[config.mk]
export PLATFORM = asap7
export DESIGN_NAME = gear20_100
export DESIGN_NICKNAME = d
export VERILOG_FILES = /design/src/rtl/gear_pkg.sv /design/src/rtl/gear20_100.sv
export SDC_FILE = /design/constraint.sdc
export NUM_CORES = 1
export LEC_CHECK = 0
export ABC_AREA = 1
export BUFFER_PORTS_ARGS = -buffer_cell BUFx2_ASAP7_75t_R
export CAP_MARGIN = 15
export CORE_MARGIN = 1.5
export CORE_UTILIZATION = 55
export CORNER = TC
export DETAILED_ROUTE_END_ITERATION = 6
export GPL_TIMING_DRIVEN = 0
export PLACE_DENSITY_LB_ADDON = 0.12
export SETUP_SLACK_MARGIN = 2.0
export SYNTH_ARGS = -nofsm -noshare
export SYNTH_HDL_FRONTEND = slang
export SYNTH_SLANG_ARGS = --single-unit
[constraint.sdc]
# times in ps, capacitances in fF
create_clock -name clk -period 740 [get_ports clk]
set_input_delay 111 -clock clk [delete_from_list [all_inputs] [get_ports clk]]
set_output_delay 111 -clock clk [all_outputs]
set_load 0.5 [all_outputs]
[src/rtl/gear_pkg.sv]
// Shared definitions for the 20->100 frame reassembly stage.
//   W_GEAR / N_GEAR : default word width and words per frame
//   phase_t         : word-position counter within a group
//   gear_sync_t     : alignment state (words are dropped until first strobe)
package gear_pkg;
  localparam int W_GEAR  = 20;
  localparam int N_GEAR  = 5;
  localparam int PHASE_W = (N_GEAR > 1) ? $clog2(N_GEAR) : 1;

  typedef bit [PHASE_W-1:0] phase_t;

  typedef enum logic {
    UNSYNC = 1'b0,
    SYNC   = 1'b1
  } gear_sync_t;
endpackage

[src/rtl/gear20_100.sv]
// gear20_100 : collects groups of N W-bit words into one N*W-bit frame.
// Ports:
//   clk, rst      : clock (posedge) and synchronous active-high reset
//   D, D_en       : input word and its live-cycle qualifier
//   D_first       : with D_en, marks word 0 of a group (realigns phase)
//   Q, Q_valid    : assembled frame and its one-deep holding register flag
//   Q_ready       : consumer takes Q on a cycle with Q_valid
//   resync        : one-cycle pulse, strobe arrived mid-group
//   overrun       : sticky, a completed frame found the holding reg full
module gear20_100
  import gear_pkg::*;
#(
  parameter int W         = W_GEAR,
  parameter int N         = N_GEAR,
  parameter bit FIRST_LSB = 1'b1
) (
  input  logic           clk,
  input  logic           rst,
  input  logic [W-1:0]   D,
  input  logic           D_en,
  input  logic           D_first,
  output logic [N*W-1:0] Q,
  output logic           Q_valid,
  input  logic           Q_ready,
  output logic           resync,
  output logic           overrun
);

  localparam int PW = (N > 1) ? $clog2(N) : 1;

  gear_sync_t     state_q,   state_d;
  logic [PW-1:0]  phase_q,   phase_d;
  logic [N*W-1:0] acc_q,     acc_d;
  logic [N*W-1:0] q_q,       q_d;
  logic           qv_q,      qv_d;
  logic           resync_q,  resync_d;
  logic           overrun_q, overrun_d;

  logic           accept;
  logic           complete;
  logic           free;
  logic [PW-1:0]  wr_phase;

  always_comb begin
    state_d   = state_q;
    phase_d   = phase_q;
    acc_d     = acc_q;
    q_d       = q_q;
    qv_d      = qv_q;
    resync_d  = 1'b0;
    overrun_d = overrun_q;

    // A strobed word is always accepted and always lands in slot 0;
    // unstrobed words count only once aligned.
    accept   = D_en && (D_first || (state_q == SYNC));
    wr_phase = D_first ? '0 : phase_q;
    complete = accept && (wr_phase == PW'(N-1));
    free     = !qv_q || Q_ready;

    if (accept) begin
      for (int s = 0; s < N; s++) begin
        if (wr_phase == PW'(s)) begin
          if (FIRST_LSB) acc_d[s*W +: W]       = D;
          else           acc_d[(N-1-s)*W +: W] = D;
        end
      end
      phase_d = (wr_phase == PW'(N-1)) ? '0 : wr_phase + PW'(1);
    end

    if (D_en && D_first) begin
      state_d = SYNC;
      // Only a strobe that interrupts a partly filled group is a resync.
      if (state_q == SYNC && phase_q != '0) resync_d = 1'b1;
    end

    // acc_d already carries the completing word, so the frame is whole.
    if (complete) begin
      if (free) begin
        q_d  = acc_d;
        qv_d = 1'b1;
      end else begin
        overrun_d = 1'b1;
      end
    end else if (qv_q && Q_ready) begin
      qv_d = 1'b0;
    end
  end

  always_ff @(posedge clk) begin
    if (rst) begin
      state_q   <= UNSYNC;
      phase_q   <= '0;
      acc_q     <= '0;
      q_q       <= '0;
      qv_q      <= 1'b0;
      resync_q  <= 1'b0;
      overrun_q <= 1'b0;
    end else begin
      state_q   <= state_d;
      phase_q   <= phase_d;
      acc_q     <= acc_d;
      q_q       <= q_d;
      qv_q      <= qv_d;
      resync_q  <= resync_d;
      overrun_q <= overrun_d;
    end
  end

  assign Q       = q_q;
  assign Q_valid = qv_q;
  assign resync  = resync_q;
  assign overrun = overrun_q;

endmodule

## Yosys cells after proc, flatten, opt, wreduce, memory -nomap -nowiden

Index checks and enable logic that the tools add are counted.

- Flip-flop bits (word level): 207
- Output and inout bits: 103
- Word-level logic and storage cells: 42

- Equality and inequality tests: 5
- Reduce and logical (&&, ||, !) cells: 15
- Muxes and demuxes: 12
- Add/subtract/negate cells: 1
- Bitwise operators: 2

Operator list:

| kind | number |
|---|---|
| $mux W100 | 1 |
| $mux W20 | 5 |
| $eq A3 B2 Y1 const B | 2 |
| $mux W3 | 2 |
| $reduce_and A2 Y1 | 3 |
| $logic_and A1 B1 Y1 | 5 |
| $mux W1 | 4 |
| $add A3 B1 Y3 const B | 1 |
| $eq A3 B1 Y1 const B | 1 |
| $eq A3 B3 Y1 const B | 1 |
| $logic_not A3 Y1 | 1 |
| $reduce_bool A3 Y1 | 1 |
| $logic_or A1 B1 Y1 | 2 |
| $ne A2 B1 Y1 const B | 1 |
| $not A1 Y1 | 2 |
| $reduce_bool A2 Y1 | 1 |
| $reduce_or A2 Y1 | 1 |
| $logic_not A1 Y1 | 1 |

## Logic depth before layout (Yosys ltp)

Gate-level depths: netlist of run 1.

- Depth after elaboration: 5
- Mapped depth: 10

## Worst setup path before layout of run 1

Ideal clock, no wire load.

- Kind: input to register
- From: in D_first
- To: reg q_q[64] (netlist: Q[64])
- Slack: 397.9 ps
- Data arrival time: 321.7 ps
- Buffers on the path: 3
- Stages: 10
- Path through: BUFx3 > INVx2 > AOI21x1 > INVx2 > NOR2x2 > NAND2x2 > BUFx6f > BUFx6f > AOI21x1 > NOR2x1

- Word-level cells in the longest chain between the ends: 4

Ends and longest elaborated chain:

| element | line | source |
|---|---|---|
| start: declaration | gear20_100.sv:21 | `input logic D_first,` |
| $mux W3 / $logic_or A1 B1 Y1 (equally long branches) | gear20_100.sv:56, gear20_100.sv:55 |  |
| $eq A3 B2 Y1 (tied with other cells) | gear20_100.sv:62 | `if (wr_phase == PW'(s)) begin` |
| $mux W20 / $logic_and A1 B1 Y1 (equally long branches) | gear20_100.sv:62, gear20_100.sv:57 |  |
| $mux W100 / $reduce_and A2 Y1 (equally long branches) | n/a |  |
| end signal: assignment | gear20_100.sv:102 | `q_q <= q_d;` |
| end: declaration | gear20_100.sv:34 | `logic [N*W-1:0] q_q, q_d;` |

Several ways; a longest one is shown, not always the timed one.
A chain may end at the register's enable or synchronous reset.

## Worst setup path after layout of run 1

- From: reg phase_q[2]
- To: reg q_q[33] (netlist: Q[33])

- Word-level cells in the longest chain between the ends: 4

Ends and longest elaborated chain:

| element | line | source |
|---|---|---|
| start: declaration | gear20_100.sv:32 | `logic [PW-1:0] phase_q, phase_d;` |
| start signal: assignment | gear20_100.sv:100 | `phase_q <= phase_d;` |
| $mux W3 * | gear20_100.sv:56 | `wr_phase = D_first ? '0 : phase_q;` |
| $eq A3 B1 Y1 / $eq A3 B3 Y1 (equally long branches) | gear20_100.sv:62, gear20_100.sv:57 |  |
| $mux W20 / $logic_and A1 B1 Y1 (equally long branches) | gear20_100.sv:62, gear20_100.sv:57 |  |
| $mux W100 / $reduce_and A2 Y1 (equally long branches) | n/a |  |

Every way passes the cells marked *; elsewhere a longest branch is shown, timed or not.

==> flow_metrics.tcl, run 1 <==
set metrics [dict create \
    maxSlewHeadroom 0.669 \
    setup_tns_ps 0 \
    rsz0062_at_grt "no" \
    cp.buffers_inverters 2 \
    port_buffers 126 \
    crit_top_cell "NOR2x1" \
    htree_levels 4 \
    slowest_stage "DFFHQNx1" \
    critical_path_class "reg -> reg" \
    clk_pin_slew_worst_paths_ps 18 \
    dp_hpwl_um 2000 \
    cts_buffers 17 \
    via_count 8599 \
    syn_inst 978 \
    fin_crit_ps 309 \
    viasPerCell 6.89 \
    cts_resized 0 \
    multiInputGateArea_um2 64.6 \
    cp_data_required_time_ps 817 \
    synth_seq_cells 187 \
    clock_latency_ps 84 \
    clock-skew-final_ps 5.07 \
    end_kind "register" \
    powerDensity_mw_per_mm2 4310 \
    syn_avg_cell_area_um2 0.134 \
    wire_per_inst_um 2.15 \
    ant_nets 0 \
    hold-path-cell-count 3 \
    clockBufferDepth 2 \
    seqCellArea_um2 54.5 \
    drcViolationCount 0 \
    p_sw_w 0.000158 \
    worstMarginPinSlew_ps 106 \
    drive_gt1_frac 0.217 \
    pwr-share-clk 0.427 \
    n_antenna_cell 0 \
    maxSlewViolCount 0 \
    holdWs_ps 49.2 \
    clock-sinks 187 \
    min_path_type "in -> reg" \
    worst-path-stages 8 \
    drt-total-wl_um 2680 \
    power.leakage_nw 140 \
    rrSetupSlack_ps 431 \
    status "complete, no violations" \
    die_area_um2 340 \
    die_y_um 18.4 \
    grt_pass1_vias 7750 \
    dpl_cell_area_um2 143 \
    vdd_drop_max_uv 1800 \
    grt_usage 0.0960 \
    synth_cell_type_count 19 \
    layout.nets 1148 \
    ys_warn_count 1 \
    path_max_fanout 10 \
    cts-root-buf "BUFx4" \
    overflow 0 \
    max_freq_ghz 3.23 \
    setup_violations 0 \
    initial_core_util 0.563 \
    syn_nets 1003 \
    wl_m4_um 278 \
    slowest_delay_ps 70 \
    hold_violations 0 \
    cts_setup_buffers 0 \
    crit_arrival_ps 386 \
    gp_congestion 0.553 \
    dr.pass1.iters 6 \
    grt_max_degree 17 \
    path_delay_family "simple AND/OR/NAND/NOR gates" \
    fill_cells 1268 \
    synth-seq-area-share 0.416 \
    wl_m3_um 1240 \
    routed.top_layer "M5" \
    layout_setup_ws_ps 431 \
    tritoncts "built" \
    coreArea_um2 233 \
    ctsHoldBuffers 0 \
    r2r_cells 8 \
    routedLengthm2_um 1100 \
    seq_power_share 0.481 \
    rows 56 \
    final_cell_area_um2 150 \
    syn_to_final_growth_pct 14.2 \
    netSwitchingFraction 0.246 \
    final_core_util 0.643 \
    grt_pass1_wl_um 4130 \
    crit_chain "INVx1 -> NAND2x1 -> NOR2x1 -> NAND2x1 -> NOR2x1 -> BUFx2 -> OAI21x1 -> NOR2x1" \
    cap_violations 0 \
    syn-cell-area_um2 131 \
    io_pins 128 \
    fin_crit_sh 0.418 \
    crit_path_start_kind "register" \
    die_w_um 18.4 \
    drt-initial-drc-count 156 \
    p_int_w 0.000486 \
    dp_slack_ps 362 \
    pwr-share-comb 0.093 \
]
-- cells by family (layout without fill, tap and decap cells) --
logic type             count (synthesis)  count (layout)  share of synthesized area
AND/OR/NAND/NOR                      308             308                      0.252
flip-flops                           187             187                      0.416
buffers and inverters                211             369                     0.0905
AO/OA/AOI/OAI                        272             272                      0.241
-- worst min-delay path, stage by stage --
cell	delay [ps]
BUFx2	17
NOR2x1	11
NOR2x1	10
-- state kept, by name (all words and copies together) (netlist names) --
name / count
Q_valid: 1
overrun: 1
acc_q: 80
resync: 1
state_q: 1
Q: 100
phase_q: 3
-- metrics by stage --
step	total power, W	cells
3_3_place_gp	0.000379	1216
5_1_grt	0.000657	1248
6_report	0.000644	1248
4_1_cts	0.000646	1248
3_5_place_dp	0.000380	1216
2_1_floorplan	0.000369	978
-- cell usage in the layout (no fill, tap or decap), drive strengths merged --
| cell | synthesis | layout |
|---|---|---|
| BUF | 76 | 231 |
| NAND2 | 10 | 10 |
| OR3 | 1 | 1 |
| AO21 | 2 | 2 |
| OA21 | 5 | 5 |
| DFFHQN | 187 | 187 |
| AND3 | 88 | 88 |
| AOI21 | 84 | 84 |
| INV | 135 | 138 |
| OAI21 | 180 | 180 |
| OAI22 | 1 | 1 |
| NOR2 | 124 | 124 |
| NAND3 | 81 | 81 |
| AND2 | 4 | 4 |
-- power groups by stage --
stage               clock network [W]  logic (W)  registers, W
floorplan                           0  0.0000490      0.000320
global placement                    0  0.0000591      0.000320
detailed placement                  0  0.0000594      0.000320
CTS                          0.000277  0.0000595      0.000310
global route                 0.000285  0.0000620      0.000309
finish                       0.000275  0.0000596      0.000310
-- cells in the mapped netlist (all sizes together) --
cell type	instances	area, µm²
AND2	4	0.350
AND3	88	7.70
AO21	2	0.175
AOI21	84	9.80
BUF	76	5.92
DFFHQN	187	54.5
INV	135	5.93
NAND2	10	0.933
NAND3	81	13.0
NOR2	124	10.9
OA21	5	0.510
OAI21	180	21.0
OAI22	1	0.146
OR3	1	0.0875
-- cell type report --
class / instances / area share
multi-input combinational: 580 / 0.432
sequential: 187 / 0.365
timing repair buffer: 126 / 0.0614
inverter: 135 / 0.0397
buffer: 76 / 0.0396
clock buffer: 29 / 0.0388
tap: 112 / 0.0218
clock inverter: 3 / 0.00214
-- routing by layer --
| metal | GRT usage | up-vias |
|---|---|---|
| M1 | - | 3467 |
| M2 | 0.233 | 4651 |
| M7 | 0 | - |
| M5 | 0.0233 | 0 |
| M4 | 0.0376 | 69 |
| M6 | 0 | 0 |
| M3 | 0.178 | 412 |
-- worst paths after layout --
kind,from,end
worst max-delay path,phase_q[2],Q[33]
worst min-delay path,D[12],Q[92]
worst max register to register,phase_q[2],Q[33]
worst min register to register,acc_q[7],Q[7]
(Power assumes the default switching activity.)
==> inputs of run 2 (changes only) <==
--- a/config.mk
+++ b/config.mk
@@ -5,11 +5,11 @@
 export SDC_FILE = /design/constraint.sdc
 export NUM_CORES = 1
 export LEC_CHECK = 0
-export ABC_AREA = 1
+export ABC_AREA = 0
 export BUFFER_PORTS_ARGS = -buffer_cell BUFx2_ASAP7_75t_R
 export CAP_MARGIN = 15
 export CORE_MARGIN = 1.5
-export CORE_UTILIZATION = 55
+export CORE_UTILIZATION = 52
 export CORNER = TC
 export DETAILED_ROUTE_END_ITERATION = 6
 export GPL_TIMING_DRIVEN = 0
==> constraint.sdc (replaced) <==
# times in ps, capacitances in fF
create_clock -name clk -period 250 [get_ports clk]
set_input_delay 37.5 -clock clk [delete_from_list [all_inputs] [get_ports clk]]
set_output_delay 37.5 -clock clk [all_outputs]
set_load 0.5 [all_outputs]
==> run 2 against run 1 <==
  * The run now ends with setup timing unresolved
  * First-iteration DRC count up 19%
  * Total power rose to 2.7 times the previous value
  * Final area down 5.4%
  * Sequential cell count unchanged
  * Cell count down 7.0%
  * Clock skew up 1.3 ps
  * Sequential share of layout area up 2.1 points
  * Via count down 3.3%
  * Register-to-register slack worse by 450 ps
  * Worst hold slack worse by 40 ps
  * Non-clock buffer count up 45
==> flow_metrics.tcl, run 2 <==
set metrics [dict create \
    status "finished, violations left" \
    violations "setup timing" \
    synth_ff_type "DFFHQNx1" \
    drt-total-wl_um 2720 \
    io_pins 128 \
    hold-path-cell-count 4 \
    grt_pass1_wl_um 4020 \
    grt_usage 0.0989 \
    syn-cell-area_um2 117 \
    largest_register_ffs 100 \
    path_max_fanout 10 \
    cts-root-buf "BUFx4" \
    pwr-share-clk 0.429 \
    powerDensity_mw_per_mm2 12400 \
    gp_congestion 0.554 \
    synth_xor_area_frac 0 \
    final_common_cell "BUFx2" \
    synth-seq-area-share 0.468 \
    yosysMostFrequentCell "DFFHQNx1" \
    viasPerCell 7.16 \
    layout.nets 1064 \
    drive_gt1_frac 0.440 \
    coreArea_um2 222 \
    p_sw_w 0.000407 \
    max_freq_ghz 3.75 \
    end_kind "register" \
    htree_levels 4 \
    worstMarginPinSlew_ps 65.7 \
    netlist_top_cells_count "187 x DFFHQNx1, 131 x INVx1, 104 x AOI21x1" \
    yosys.area.top_type "DFFHQNx1" \
    syn_avg_cell_area_um2 0.136 \
    maxSlewHeadroom 0.795 \
    netSwitchingFraction 0.233 \
    clock-sinks 187 \
    via_count 8313 \
    clock_latency_ps 86 \
    synth_seq_cells 187 \
    setup_violations 127 \
    crit_arrival_ps 337 \
    grt_max_degree 17 \
    ys_warn_count 1 \
    ant_nets 0 \
    stdcell_count 1161 \
    clock-skew-final_ps 6.34 \
    rows 55 \
    synth_cell_type_count 26 \
    tritoncts "built" \
    maxSlewViolCount 0 \
    power.leakage_nw 153 \
    initial_core_util 0.525 \
    fin_crit_ps 267 \
    layout_setup_ws_ps -16.7 \
    async_flop_share 0 \
    clk_pin_slew_worst_paths_ps 16 \
    p_int_w 0.00134 \
    setup_tns_ps -1154 \
    critical_path_class "reg -> reg" \
    n_antenna_cell 0 \
    cap_violations 0 \
    wire_per_inst_um 2.34 \
    rsz0062_at_grt "yes" \
    synth_top_area_frac 0.468 \
    drt-initial-drc-count 186 \
    die_w_um 18.0 \
    hold_violations 0 \
    dpl.cell_count 1089 \
    layout_common_cells "187 x BUFx2, 185 x DFFHQNx1, 128 x INVx1" \
    drcViolationCount 0 \
    overflow 0 \
    syn_inst 854 \
    synth_compound_area_frac 0.313 \
    synthSimpleGateAreaFrac 0.108 \
    fin_crit_sh 1.07 \
    crit_path_start_kind "register" \
    seq_power_share 0.517 \
    pwr-share-comb 0.055 \
    yosys-top-cells-area "DFFHQNx1 47%, AOI21x1 10%, OA211x2 8.0%" \
    min_path_type "in -> reg" \
    r2r_cells 7 \
    vdd_drop_max_uv 5070 \
    synth_comb_area_leader "compound AO/OA/AOI/OAI gates" \
    syn_to_final_growth_pct 21.4 \
    clockBufferDepth 2 \
    port_buffers 125 \
    dr.pass1.iters 4 \
    grt_pass1_vias 7452 \
    cts_buffers 17 \
    die_y_um 18.0 \
    die_area_um2 323 \
    syn_nets 879 \
    synth_fa_ha_area_frac 0 \
    cp_data_required_time_ps 320 \
    dp_hpwl_um 1890 \
]
## run 2: changes by cell type in the layout (fill, tap and decap cells not counted), sizes merged, moves of 52 or more
cell	previous run	this run
OA211	0	80
NAND2	10	62
OA21	5	61
NAND3	81	1
NOR2	124	4
OAI21	180	0
## run 2: per-layer routing
metal	track usage	up-vias	wire length, µm
M1	-	3224	-
M2	0.230	4483	1050
M3	0.202	525	1340
M4	0.0296	81	280
M5	0.0186	0	54
M6	0	0	0
M7	0	-	0
## run 2: through the flow
stage | cell area [µm²] | util | setup slack [ps] | hold WS (ps) | power (W)
2_1_floorplan | 117 | - | -13.1 | 49.6 | 0.000993
5_1_grt | 141 | 0.637 | -19.2 | 4.85 | 0.00178
3_5_place_dp | 129 | 0.583 | -37.0 | 52.8 | 0.00102
4_1_cts | 139 | 0.624 | -17.0 | 5.08 | 0.00175
6_report | 141 | 0.637 | -16.7 | 9.62 | 0.00175
3_3_place_gp | 129 | 0.583 | -36.5 | 52.4 | 0.00102
## run 2: power groups by stage
stage	Clock (W)	Combinational [W]	Sequential (W)
floorplan	0	0.0000573	0.000936
global placement	0	0.0000832	0.000937
detailed placement	0	0.0000834	0.000937
CTS	0.000753	0.0000937	0.000905
global route	0.000779	0.0000997	0.000903
finish	0.000750	0.0000960	0.000904
## run 2: final cells by class
type	count	area, µm²
Timing Repair Buffer	168	12.9
Clock inverter	9	1.47
Buffer	79	9.08
Tap cell	110	3.21
Sequential cell	187	54.6
Clock buffer	22	4.64
Inverter	131	5.79
Fill cell	1195	80.6
Multi-Input combinational cell	455	49.8
## run 2: path summary, 6_finish.rpt
kind / slack, ps / endpoint / startpoint
max reg2reg: -17 / Q[84] / state_q
max: -17 / Q[84] / state_q
min reg2reg: 48 / Q[1] / acc_q[1]
min: 10 / state_q / D_en
## run 2: cell families after synthesis
family / count (synthesis)
buffers and inverters: 212
AO/OA/AOI/OAI: 314
AND/OR/NAND/NOR: 141
flip-flops: 187
## run 2: worst max-delay path, cell delays in order, from the launching register on
cell	delay, ps
DFFHQNx2	62
OR2x2	29
OR5x1	47
BUFx6f	23
BUFx6f	21
BUFx6f	25
NAND2x1	13
OA211x2	28
## run 2: repair_timing
| item | in CTS | in global routing |
|---|---|---|
| setup endpoints to repair | 160 | 158 |
| hold buffers | 24 | 0 |
| cloned | 2 | 7 |
| pin swaps | 0 | 10 |
| hold endpoints to repair | 44 | 0 |
| setup buffers | 6 | 5 |
| gates resized for setup | 27 | 55 |
==> inputs of run 3 (changes only) <==
--- a/config.mk
+++ b/config.mk
@@ -8,8 +8,10 @@
 export ABC_AREA = 0
 export BUFFER_PORTS_ARGS = -buffer_cell BUFx2_ASAP7_75t_R
 export CAP_MARGIN = 15
+export CELL_PAD_IN_SITES_DETAIL_PLACEMENT = 0
+export CELL_PAD_IN_SITES_GLOBAL_PLACEMENT = 2
 export CORE_MARGIN = 1.5
-export CORE_UTILIZATION = 52
+export CORE_UTILIZATION = 34
 export CORNER = TC
 export DETAILED_ROUTE_END_ITERATION = 6
 export GPL_TIMING_DRIVEN = 0
==> run 3 against run 2 <==
  * The run still ends with setup timing unresolved
  * Sequential power about the same
  * Worst hold slack worse by 2.3 ps
  * Clock power about the same
  * Combinational power up 4%
  * Clock skew down 0.96 ps
  * Die area up 43%
  * Final area up 1.3%
  * Utilization down 21 points
  * First-iteration DRC count down 31%
  * Critical path depth unchanged
  * Largest power group unchanged
==> flow_metrics.tcl, run 3 (synthesis gave the netlist of run 2 again) <==
set metrics [dict create \
    syn_to_final_growth_pct 23.0 \
    grt_max_degree 17 \
    cp.buffers_inverters 3 \
    cap_violations 0 \
    die_area_um2 463 \
    fin_total_pwr_w 0.00176 \
    drive_gt1_frac 0.448 \
    coreArea_um2 339 \
    fin_crit_ps 269 \
    via_count 8229 \
    crit_top_cell "BUFx6f" \
    gp_congestion 0.551 \
    dr.pass1.iters 4 \
    rrSetupSlack_ps -19 \
    grt_usage 0.0812 \
    cts-root-buf "BUFx4" \
    cts_buffers 17 \
    maxSlewViolCount 0 \
    slowest_delay_ps 60 \
    largest_register_ffs 100 \
    layout_common_cells "188 x BUFx2, 185 x DFFHQNx1, 128 x INVx1" \
    final_core_util 0.423 \
    layout_setup_ws_ps -19.0 \
    path_max_fanout 7 \
    vdd_drop_max_uv 4370 \
    status "finished, violations left" \
    grt_pass1_wl_um 4530 \
    wire_per_inst_um 2.66 \
    viasPerCell 6.94 \
    clockBufferDepth 2 \
    powerDensity_mw_per_mm2 12200 \
    drcViolationCount 0 \
    seqCellArea_um2 54.6 \
    multiInputGateArea_um2 51.2 \
    cp_data_required_time_ps 323 \
    worstMarginPinSlew_ps 68.5 \
    fill_cells 1828 \
    initial_core_util 0.344 \
    drt-initial-drc-count 129 \
    tritoncts "built" \
    layout.nets 1064 \
    htree_levels 4 \
    drt-total-wl_um 3150 \
    rows 68 \
    setup_violations 105 \
    setup_tns_ps -1318 \
    critical_path_class "reg -> reg" \
    io_pins 128 \
    max_freq_ghz 3.72 \
    final_common_cell "BUFx2" \
    clock-sinks 187 \
    maxSlewHeadroom 0.786 \
    clock-skew-final_ps 5.38 \
    overflow 0 \
    rsz0062_at_grt "yes" \
    grt_pass1_vias 7467 \
    power.leakage_nw 154 \
    dp_hpwl_um 2250 \
    clk_pin_slew_worst_paths_ps 19 \
    ant_nets 0 \
    violations "setup timing" \
    crit_path_start_kind "register" \
    path_delay_family "simple AND/OR/NAND/NOR gates" \
    hold_violations 0 \
    fin_crit_sh 1.08 \
    n_antenna_cell 0 \
    crit_chain "OR2x2 -> OR5x1 -> BUFx6f -> BUFx12f -> BUFx6f -> AOI21x1 -> OA31x2" \
    die_w_um 21.5 \
    crit_arrival_ps 342 \
    port_buffers 125 \
    end_kind "register" \
    slowest_stage "DFFHQNx1" \
    die_y_um 21.5 \
    clock_latency_ps 86 \
    min_path_type "in -> reg" \
]
[run 3: cell type report]
class / count / share of cell area
flip-flops and latches: 187 / 0.380
multi-input cells: 455 / 0.357
repair buffers: 167 / 0.0881
plain buffers: 80 / 0.0646
inverters: 131 / 0.0404
clock buffers: 21 / 0.0315
well taps: 136 / 0.0277
clock inverters: 9 / 0.0105
[run 3: worst reg2reg max path: cells and delay by family, from the launching register on]
family          cells  stage delay (ps)
simple gates        2               77
buf+inv             3               76
flops               1               60
compound gates      2               42
[run 3: metal layers]
metal	wire length, µm	track usage	part of all wire
M3	1480	0.157	0.47
M2	1410	0.199	0.45
M7	0	0	0
M5	68	0.0176	0.022
M6	0	0	0
M4	199	0.0229	0.063
[run 3: where the power goes]
part / internal [W] / switching, W / total, W / leakage (nW)
logic: 0.0000406 / 0.0000594 / 0.000100 / 105
clock network: 0.000401 / 0.000352 / 0.000753 / 7.90
registers: 0.000896 / 0.00000731 / 0.000903 / 41.1
[run 3: path summary, 6_finish.rpt]
| kind | end | cells past startpoint | startpoint |
|---|---|---|---|
| max | Q[45] | 7 | phase_q[2] |
| min | state_q | 4 | D_en |
| max reg2reg | Q[45] | 7 | phase_q[2] |
| min reg2reg | Q[12] | 1 | acc_q[12] |
[run 3: per-stage QoR]
step	setup slack (ps)	area, µm²	hold slack, ps	cells
after floorplan	-13.1	117	49.6	854
after global placement	-42.3	130	53.3	1115
after detailed placement	-41.7	130	53.3	1115
after CTS	-23.4	140	1.84	1179
after global routing	-26.8	143	2.13	1186
final	-19.0	143	7.35	1186
[run 3: what timing repair did]
item,4_1_cts,5_1_grt
setup endpoints to repair,160,180
hold endpoints to repair,43,0
pin swaps,1,5
setup buffers,8,4
gates resized for setup,30,57
gates cloned,1,4
hold buffers,25,0
